==> src/rtl/tlp_tx_arbiter.sv <==
// Round-robin arbiter sharing one TLP transmit channel between NREQ requesters.
// The winner owns the TLP-out bundle from upstream grant until its last beat is accepted.
module tlp_tx_arbiter #(
    parameter int unsigned NREQ = 3
) (
    input  logic                sys_clk,
    input  logic                sys_reset_n,
    input  logic [NREQ-1:0]     req_to_send,
    output logic [NREQ-1:0]     req_grant,
    input  logic [NREQ*7-1:0]   req_fmt_type,
    input  logic [NREQ*10-1:0]  req_length_in_dw,
    input  logic [NREQ*64-1:0]  req_address,
    input  logic [NREQ*8-1:0]   req_ldwbe_fdwbe,
    input  logic [NREQ*2-1:0]   req_attr,
    input  logic [NREQ*24-1:0]  req_transaction_id,
    input  logic [NREQ*13-1:0]  req_byte_count,
    input  logic [NREQ*7-1:0]   req_lower_address,
    input  logic [NREQ*64-1:0]  req_data,
    input  logic [NREQ-1:0]     req_src_rdy_n,
    output logic [NREQ-1:0]     req_dst_rdy_n,
    output logic                tlp_out_req_to_send,
    input  logic                tlp_out_grant,
    output logic [6:0]          tlp_out_fmt_type,
    output logic [9:0]          tlp_out_length_in_dw,
    output logic [63:0]         tlp_out_address,
    output logic [7:0]          tlp_out_ldwbe_fdwbe,
    output logic [1:0]          tlp_out_attr,
    output logic [23:0]         tlp_out_transaction_id,
    output logic [12:0]         tlp_out_byte_count,
    output logic [6:0]          tlp_out_lower_address,
    output logic [63:0]         tlp_out_data,
    output logic                tlp_out_src_rdy_n,
    input  logic                tlp_out_dst_rdy_n
);
    localparam int unsigned IdxW = (NREQ > 1) ? $clog2(NREQ) : 1;

    typedef enum logic [1:0] {StIdle, StReq, StXfer} state_e;

    state_e          state_q, state_d;
    logic [IdxW-1:0] winner_q, winner_d, last_q;
    logic [9:0]      cnt_q, load_cnt;
    logic            found, sel_payload, beat_ok, last_beat;
    logic [9:0]      sel_len;
    logic [10:0]     sel_dw;
    int unsigned     idx;

    // First requesting index after the previous winner, wrapping around.
    always_comb begin
        found    = 1'b0;
        winner_d = last_q;
        idx      = 0;
        for (int unsigned k = 1; k <= NREQ; k++) begin
            idx = (32'(last_q) + k) % NREQ;
            if (!found && req_to_send[idx]) begin
                found    = 1'b1;
                winner_d = IdxW'(idx);
            end
        end
    end

    // Beat count of the selected packet: ceil(L/2) for payload TLPs, L=0 meaning 1024.
    always_comb begin
        sel_payload = req_fmt_type[32'(winner_d) * 7 + 6];
        sel_len     = req_length_in_dw[32'(winner_d) * 10 +: 10];
        sel_dw      = (sel_len == 10'd0) ? 11'd1024 : {1'b0, sel_len};
        load_cnt    = sel_payload ? 10'((sel_dw + 11'd1) >> 1) : 10'd1;
    end

    assign beat_ok   = (state_q == StXfer) && !tlp_out_src_rdy_n && !tlp_out_dst_rdy_n;
    assign last_beat = beat_ok && (cnt_q == 10'd1);

    always_ff @(posedge sys_clk or negedge sys_reset_n) begin
        if (!sys_reset_n) begin
            state_q <= StIdle;
        end else begin
            state_q <= state_d;
        end
    end

    always_comb begin
        state_d = state_q;
        unique case (state_q)
            StIdle:  if (found) state_d = StReq;
            StReq:   if (tlp_out_grant) state_d = StXfer;
            StXfer:  if (last_beat) state_d = StIdle;
            default: state_d = StIdle;
        endcase
    end

    always_ff @(posedge sys_clk or negedge sys_reset_n) begin
        if (!sys_reset_n) begin
            winner_q <= '0;
            last_q   <= IdxW'(NREQ - 1);
            cnt_q    <= '0;
        end else if (state_q == StIdle && found) begin
            winner_q <= winner_d;
            cnt_q    <= load_cnt;
        end else if (beat_ok) begin
            cnt_q <= cnt_q - 10'd1;
            if (last_beat) last_q <= winner_q;
        end
    end

    always_comb begin
        req_grant              = '0;
        req_dst_rdy_n          = '1;
        tlp_out_req_to_send    = 1'b0;
        tlp_out_src_rdy_n      = 1'b1;
        tlp_out_fmt_type       = '0;
        tlp_out_length_in_dw   = '0;
        tlp_out_address        = '0;
        tlp_out_ldwbe_fdwbe    = '0;
        tlp_out_attr           = '0;
        tlp_out_transaction_id = '0;
        tlp_out_byte_count     = '0;
        tlp_out_lower_address  = '0;
        tlp_out_data           = '0;
        unique case (state_q)
            StReq: tlp_out_req_to_send = 1'b1;
            StXfer: begin
                req_grant[winner_q]     = 1'b1;
                req_dst_rdy_n[winner_q] = tlp_out_dst_rdy_n;
                tlp_out_src_rdy_n       = req_src_rdy_n[winner_q];
                tlp_out_fmt_type        = req_fmt_type[32'(winner_q) * 7 +: 7];
                tlp_out_length_in_dw    = req_length_in_dw[32'(winner_q) * 10 +: 10];
                tlp_out_address         = req_address[32'(winner_q) * 64 +: 64];
                tlp_out_ldwbe_fdwbe     = req_ldwbe_fdwbe[32'(winner_q) * 8 +: 8];
                tlp_out_attr            = req_attr[32'(winner_q) * 2 +: 2];
                tlp_out_transaction_id  = req_transaction_id[32'(winner_q) * 24 +: 24];
                tlp_out_byte_count      = req_byte_count[32'(winner_q) * 13 +: 13];
                tlp_out_lower_address   = req_lower_address[32'(winner_q) * 7 +: 7];
                tlp_out_data            = req_data[32'(winner_q) * 64 +: 64];
            end
            default: ;
        endcase
    end
endmodule
==> config.mk <==
export PLATFORM = asap7
export DESIGN_NAME = tlp_tx_arbiter
export DESIGN_NICKNAME = d
export VERILOG_FILES = /design/src/rtl/tlp_tx_arbiter.sv
export SDC_FILE = /design/constraint.sdc
export NUM_CORES = 1
export LEC_CHECK = 0
export ABC_AREA = 1
export ABC_CLOCK_PERIOD_IN_PS = 380
export BUFFER_PORTS_ARGS = -buffer_cell BUFx3_ASAP7_75t_R
export CORE_AREA = 1 1 26.5 26.7
export CORNER = BC
export CTS_CLUSTER_DIAMETER = 20
export DETAILED_ROUTE_END_ITERATION = 10
export DIE_AREA = 0 0 27.5 27.7
export GPL_TIMING_DRIVEN = 0
export PLACE_DENSITY = 0.48
export SETUP_SLACK_MARGIN = 20.0
export SLEW_MARGIN = 0
export SYNTH_ARGS = -nofsm -noshare
export SYNTH_HDL_FRONTEND = slang
export SYNTH_SLANG_ARGS = --single-unit
==> constraint.sdc <==
# times in ps, capacitances in fF
create_clock -name sys_clk -period 380 [get_ports sys_clk]
set_input_delay 38 -clock sys_clk [delete_from_list [all_inputs] [get_ports sys_clk]]
set_output_delay 38 -clock sys_clk [all_outputs]
set_load 2 [all_outputs]
==> results of run 1 <==
## worst min-delay path by stage
stage / start / to / slack (ps) / depth (start not counted)
after detailed placement: sys_reset_n / cnt_q[0] / 42 / 1
after floorplan: sys_reset_n / last_q[1] / 12 / 0
after CTS: sys_reset_n / cnt_q[1] / 6 / 1
after global routing: sys_reset_n / cnt_q[2] / 6 / 1
after global placement: sys_reset_n / cnt_q[2] / 42 / 1
final: sys_reset_n / cnt_q[2] / 4 / 1
## power by group
part | internal [mW] | leakage, nW | switching, mW
clock network | 0.0358 | 0.457 | 0.0220
logic | 0.206 | 131 | 0.106
registers | 0.0724 | 2.02 | 0.0140
total | 0.314 | 134 | 0.141
## sequential cells by signal (all words and copies together) (netlist names)
name      cells
cnt_q        10
last_q        2
state_q       2
winner_q      2
## layout make-up
class                           instances  share of cell area [%]
Multi-Input combinational cell        740                    45.7
Timing Repair Buffer                  817                    40.9
Buffer                                 98                    4.43
Tap cell                              236                    3.94
Sequential cell                        16                    3.47
Inverter                               32                   0.893
Tie cell                               16                   0.401
Clock buffer                            3                   0.300
## worst max-delay path, stage by stage (launching register included)
cell and delay (ps):
DFFASRHQNx1 42, BUFx6f 19, INVx4 12, NAND3x1 15, NAND2x1 18, NOR2x2 24, NAND3x2 25, OAI21x1 21
NAND2x2 19, BUFx4f 24, NOR2x1 12, OAI21x1 23, AND3x1 28, NAND2x1 13, NAND2x1 11, NAND2x1 9
AOI21x1 9
## what timing repair did
| action | 4_1_cts | 5_1_grt |
|---|---|---|
| resized for setup | 0 | 3 |
| setup buffers | 0 | 3 |
| setup endpoints to repair | 0 | 4 |
| hold buffers | 0 | 0 |
## kinds of logic (layout without fill, tap and decap cells)
group,after synthesis,in the layout
compound gates,398,398
simple gates,336,336
buf+inv,130,950
flops,16,16
xor+xnor,6,6
other cells,1,16
## layout by cell type (no fill, tap or decap)
| cell type | n |
|---|---|
| BUFx4f | 1 |
| INVx1 | 25 |
| OR2x2 | 1 |
| AND3x1 | 84 |
| AND5x2 | 1 |
| OAI21x1 | 30 |
| BUFx8 | 3 |
| OR4x1 | 1 |
| AO221x1 | 81 |
| BUFx2 | 91 |
| AND2x2 | 121 |
| NAND3x2 | 5 |
| AOI21x1 | 21 |
| AOI22x1 | 1 |
| NOR2x1 | 58 |
| NAND2x2 | 5 |
| OAI22x1 | 2 |
| AO32x1 | 16 |
| BUFx6f | 5 |
| INVx4 | 2 |
| NAND2x1 | 34 |
| OA21x2 | 2 |
| NOR2x2 | 6 |
| TIEHIx1 | 16 |
| INVx2 | 5 |
| BUFx3 | 817 |
| AO22x1 | 104 |
| NAND3x1 | 15 |
| XOR2x2 | 6 |
| AND4x1 | 2 |
| DFFASRHQNx1 | 16 |
| BUFx12f | 1 |
| AO21x1 | 141 |
| AND5x1 | 1 |
| NOR3x1 | 2 |
## stage by stage
step | area, sq um | hold slack (ps) | util [%] | setup WS, ps | instances
6_report | 175 | 3.70 | 27.1 | 30.4 | 1958
2_1_floorplan | 95.8 | 12.2 | - | 57.9 | 902
3_5_place_dp | 174 | 42.2 | 26.9 | 27.1 | 1951
5_1_grt | 175 | 6.13 | 27.1 | 17.9 | 1958
4_1_cts | 174 | 6.14 | 27.0 | 25.9 | 1954
3_3_place_gp | 174 | 42.3 | 26.9 | 27.8 | 1951
## routing by layer
metal	wire length [microns]	vias up	GRT usage (%)
M1	-	4996	-
M2	2450	7049	21.3
M3	2870	1336	18.7
M4	1090	521	6.88
M5	904	2	7.27
M6	0	0	0
M7	0	-	0
==> results.md, run 1 <==
- Gr usage total: a little over a tenth
- Cell Area, Synth: approximately 95 sq um
- Compound-Gate Fraction of Synth Area: about half
- Drt first-iter violations: about 320
- I/O Buffers: just over 800
- Seq/Total Area, Yosys: 6.38%
- CP required: about 400 ps
- Critical R2R Capture: cnt_q[5]
- Routed vias/inst: 7.10
- IO Pins: 814
- Main synth FF type: DFFASRHQNx1
- Clock sink total: 16
- WL/cell: approximately 3.7 microns
- Setup crit end: cnt_q[5]
- H-tree depth: 1
- Worst-path clk slew: 11 ps
- # rows: 94
- Worst EP arrival: roughly 370 ps
- CTS root buf: BUFx8
- Area of the multi-input gates: roughly 80 sq um
- Post-synth top cells: AO21x1 (141), AND2x2 (121), AO22x1 (104)
- Overall Power: 456 uW
- Yosys top cell by area: AO22x1
- Count of cell types in the netlist: 34
- Sum Neg Setup Slack: 0 ps
- Vias in the first global route: around 13,000
- Minimum clock period: between 300 and 400 ps
- Die outline height: 27.7 microns
- Critical Path End Type: flop
- Max-cap violations: 0
- Total global routing overflow: 0
- Largest family of logic cells by synthesized area: compound AO/OA/AOI/OAI gates
- Share of cells above drive strength 1: between 60% and 70%
- Antenna cell count: 0
- Slew Limit Fails: 0
- Worst clock skew: 1.42 ps
- Final setup violation count: 0
- CTS tree: built
- PwrDens: ~2600 mW/mm^2
- Gpl congestion: roughly 0.64
- Status: finished, final reports clean
- Final wirelength: ~7300 microns
- Final hold vios: 0
- Worst slew pin tran: ~60 ps
- RSZ-0062 raised after global routing: true
- Initial Util: 14.7%
- Area fraction of the dominant cell type after synthesis: ~14%
- Fillcell total: about 3,200
- Post-synthesis average cell area: about 0.11 sq um
- Xor-xnor portion of the synthesized cell area: just over 1%
- Reg2reg start: last_q[0]
- Detail Route Antenna Nets: 0
- R2R cell count: 16
- Crit path launch type: flop
- Core footprint: 646 sq um
- Post-synthesis cell count: approximately 900
- Register area: 6.07 sq um
- DRT Pass-1 Iters: 4
- Maximum VDD drop: approximately 1.3 mV
- Die area: between 700 and 800 sq um
- Crit path launch: last_q[0]
- Fin crit share: approximately nine tenths
- Adder-Cell Fraction of Synth Area: 0%
- Fmax: between 2 and 3 GHz
- Worst slew margin: roughly four fifths
- Die width: about 28 microns
- Yosys warns: 1
- Worst-path maximum fanout: 10
- CTS buffer count: 3
- Largest cells by area after synthesis: AO22x1 (14%), AO21x1 (13%), AO221x1 (12%)
- Simple logic cell fraction of the synthesized area: approximately a third
- Worst-Skew Late Latency: ~34 ps
- Layout area overhead: 83.7%
- Most common cell in the netlist: AO21x1
- Largest net degree at the start of global routing: 17
- Detail Placement HPWL: around 6400 microns
- Flops & latches, synth: 16
- Async set-or-reset flop fraction in the synthesized netlist: 100%
- Static leakage: ~130 nW
- First-pass GRT wire length: roughly 10000 microns
- NumNets Final: about 2,300
- Vias: roughly 14,000
- R2R Setup Slk: 30 ps
- Clock Path Buffers: 2
- Worst hold path class: in -> async
- Setup CP Type: reg -> reg
- Drt drc: 0
No activity file was read; power rests on OpenSTA's default activity.
==> inputs of run 2 (changes only) <==
- ABC_AREA: 1 -> 0
- CORE_AREA: 1 1 26.5 26.7 -> 1 1 26.8 27
- DIE_AREA: 0 0 27.5 27.7 -> 0 0 27.8 28
- PLACE_DENSITY: 0.48 -> 0.5
- REMOVE_ABC_BUFFERS: default -> 1
==> results.md, run 2 <==
- Status: finished, final reports clean
- Fin crit share: a little over nine tenths
- Worst hold path class: in -> async
- Sum Neg Setup Slack: 0 ps
- Antenna cell count: 0
- Layout area overhead: 71.6%
- Gpl congestion: about 0.6
- Post-place setup slack: between 15 and 20 ps
- CTS root buf: BUFx8
- Max-cap violations: 0
- Internal power: approximately 1.8 mW
- Worst clock skew: around 1.7 ps
- Slew Limit Fails: 0
- Worst-Skew Late Latency: between 30 and 40 ps
- Worst EP arrival: roughly 330 ps
- Gr usage total: a little under a tenth
- Async set-or-reset flop fraction in the synthesized netlist: between 90% and 100%
- Total global routing overflow: 0
- Final hold vios: 0
- CP required: approximately 340 ps
- Die outline height: ~28 microns
- Post-synthesis average cell area: between 0.09 and 0.1 sq um
- Final hold slack: 4.33 ps
- Maximum VDD drop: 8.68 mV
- First-pass GRT wire length: between 8000 and 9000 microns
- Seq/Total Area, Yosys: under 10%
- Routed vias/inst: just under 7
- Largest net degree at the start of global routing: 99
- Commonest non-fill, non-tap cell in the layout: BUFx3
- Final setup violation count: 0
- Initial Util: around 17%
- Drt first-iter violations: roughly 190
- Worst path bufs/invs: 7
- Clock sink total: 16
- Core footprint: about 670 sq um
- Post-synth top cells: AND2x2 (411), AO21x1 (216), AO22x1 (203)
- Commonest non-fill, non-tap cells in the layout: BUFx3 (819), AND2x2 (409), AO21x1 (216), AO22x1 (202), NAND2x1 (30)
- Static leakage: between 100 and 150 nW
- Cell Area, Synth: between 100 and 150 sq um
- IO Pins: 814
- Clock Path Buffers: 2
- Worst-path clk slew: around 12 ps
- Fmax: roughly 2.7 GHz
- PwrDens: ~17,000 mW/mm^2
- Most flops, register: cnt_q
- H-tree depth: 1
- R2R Setup Slk: 43 ps
- Sw Pwr: 1.42 mW
- Setup CP Type: reg -> out
- Final WS setup: around 14 ps
- Logic pwr share: approximately 94%
- Clock share of power: 2.2%
- CP max-delay cell: DFFASRHQNx1
- DRT Pass-1 Iters: 4
- Most common cell in the netlist: AND2x2
- Fillcell total: between 3,000 and 4,000
- # rows: 96
- Post-synthesis cell count: roughly 1,100
- Vias: between 10,000 and 15,000
- Area fraction of the dominant cell type after synthesis: 32.2%
- Flops & latches, synth: 16
- R2R cell count: 8
- Reg2reg start: last_q[0]
- Count of cell types in the netlist: 38
- Yosys warns: 1
- Worst slew pin tran: approximately 240 ps
- Vias in the first global route: roughly 14,000
- Drt drc: 0
- CTS tree: built
- Detail Placement HPWL: 5550 microns
- Share of cells above drive strength 1: a little over two thirds
- Most frequent cell on the critical path: BUFx12f
- CTS buffer count: 3
- Die area: just under 800 sq um
- Critical Path End Type: primary output
- Yosys top cell by area: AND2x2
- Worst path top cell family by delay: buffers and inverters
- Minimum clock period: 366 ps
- Largest cells by area after synthesis: AND2x2 (32%), AO22x1 (24%), AO21x1 (17%)
- Max FFs per register: 10
- Critical R2R Capture: cnt_q[9]
- NumNets Final: 2,482
- Main synth FF type: DFFASRHQNx1
- Worst-path maximum fanout: 32
- Final wirelength: ~6500 microns
- WL/cell: between 3 and 4 microns
- Largest stage delay on the critical path: between 40 and 50 ps
- Die width: roughly 28 microns
- Worst path cell trace: BUFx3, BUFx12f, BUFx12f, INVx13, BUFx16f, BUFx12f, AO21x1, AO22x1, AND2x2, BUFx3
- Sw Share: between 40% and 50%
- Detail Route Antenna Nets: 0
- Worst slew margin: 26.1%
- I/O Buffers: 813
- Seq pwr share: roughly 4.2%
- Crit path launch type: flop
- RSZ-0062 raised after global routing: true
[run 2: repair_timing]
| item | in CTS | in global routing |
|---|---|---|
| endpoints found under the setup margin | 69 | 124 |
| setup buffers | 1 | 8 |
| resized for setup | 2 | 27 |
| cloned | 1 | 9 |
| hold buffers | 0 | 0 |
[run 2: layer usage]
layer | track usage [%] | wire length (microns) | vias to the layer above
M1 | - | - | 5448
M2 | 16.7 | 2010 | 7187
M3 | 16.8 | 2700 | 1278
M4 | 7.49 | 1110 | 501
M5 | 5.46 | 704 | 4
M6 | 0 | 0 | 2
M7 | 0 | 0 | -
[run 2: power groups by stage]
| stage | clock network (mW) | registers, mW | logic (mW) |
|---|---|---|---|
| 6_report | 0.0709 | 0.137 | 3.07 |
| 2_1_floorplan | 0 | 0.267 | 1.88 |
| 4_1_cts | 0.0717 | 0.147 | 2.92 |
| 3_3_place_gp | 0 | 0.258 | 2.17 |
| 5_1_grt | 0.0741 | 0.138 | 3.19 |
| 3_5_place_dp | 0 | 0.153 | 2.90 |
[run 2: worst register-to-register path, stage delays in order, from the launching register on]
cell	delay, ps
DFFASRHQNx1	59
NAND2x1	21
AOI221x1	74
AND2x4	49
AOI221x1	23
AND5x1	33
AND5x1	33
OR4x1	14
OA211x2	19
[run 2: cells by family after synthesis]
logic type	count (synthesis)	synth area share (%)
xor gates and xnor gates	4	0.588
and+or+nand+nor	497	39.6
DFF	16	5.44
buffers and inverters	143	9.13
other	1	0.0392
AOI/OAI and AO/OA	458	45.2
[run 2: final cells by class]
cell class                 count  area, sq um  area share, %
multi-input combinational    959         95.4           49.8
timing repair buffer         854         80.1           41.9
tap                          241         7.03           3.67
sequential                    16         6.07           3.17
inverter                      24         1.22          0.640
clock buffer                   4        0.700          0.366
tie                           16        0.700          0.366
timing repair inverter         1        0.117         0.0610
[run 2: metrics by stage]
step / total power, mW / util (%) / cells / cell area [sq um]
after CTS: 3.14 / 28.2 / 2098 / 189
after global placement: 2.43 / 27.1 / 2069 / 181
after global routing: 3.41 / 28.7 / 2115 / 191
after detailed placement: 3.05 / 28.1 / 2092 / 188
after floorplan: 2.14 / - / 1015 / 103
final: 3.27 / 28.7 / 2115 / 191
[run 2: how the worst max path moves through the flow]
stage / startpoint / endpoint / slack, ps / cells after the start
6_report: winner_q[0] / tlp_out_data[3] / 14 / 10
5_1_grt: winner_q[0] / tlp_out_address[50] / 15 / 7
4_1_cts: winner_q[0] / tlp_out_data[21] / 20 / 9
3_5_place_dp: winner_q[0] / tlp_out_data[21] / 16 / 9
3_3_place_gp: winner_q[0] / tlp_out_data[43] / -1409 / 5
2_1_floorplan: winner_q[0] / cnt_q[8] / -867 / 9
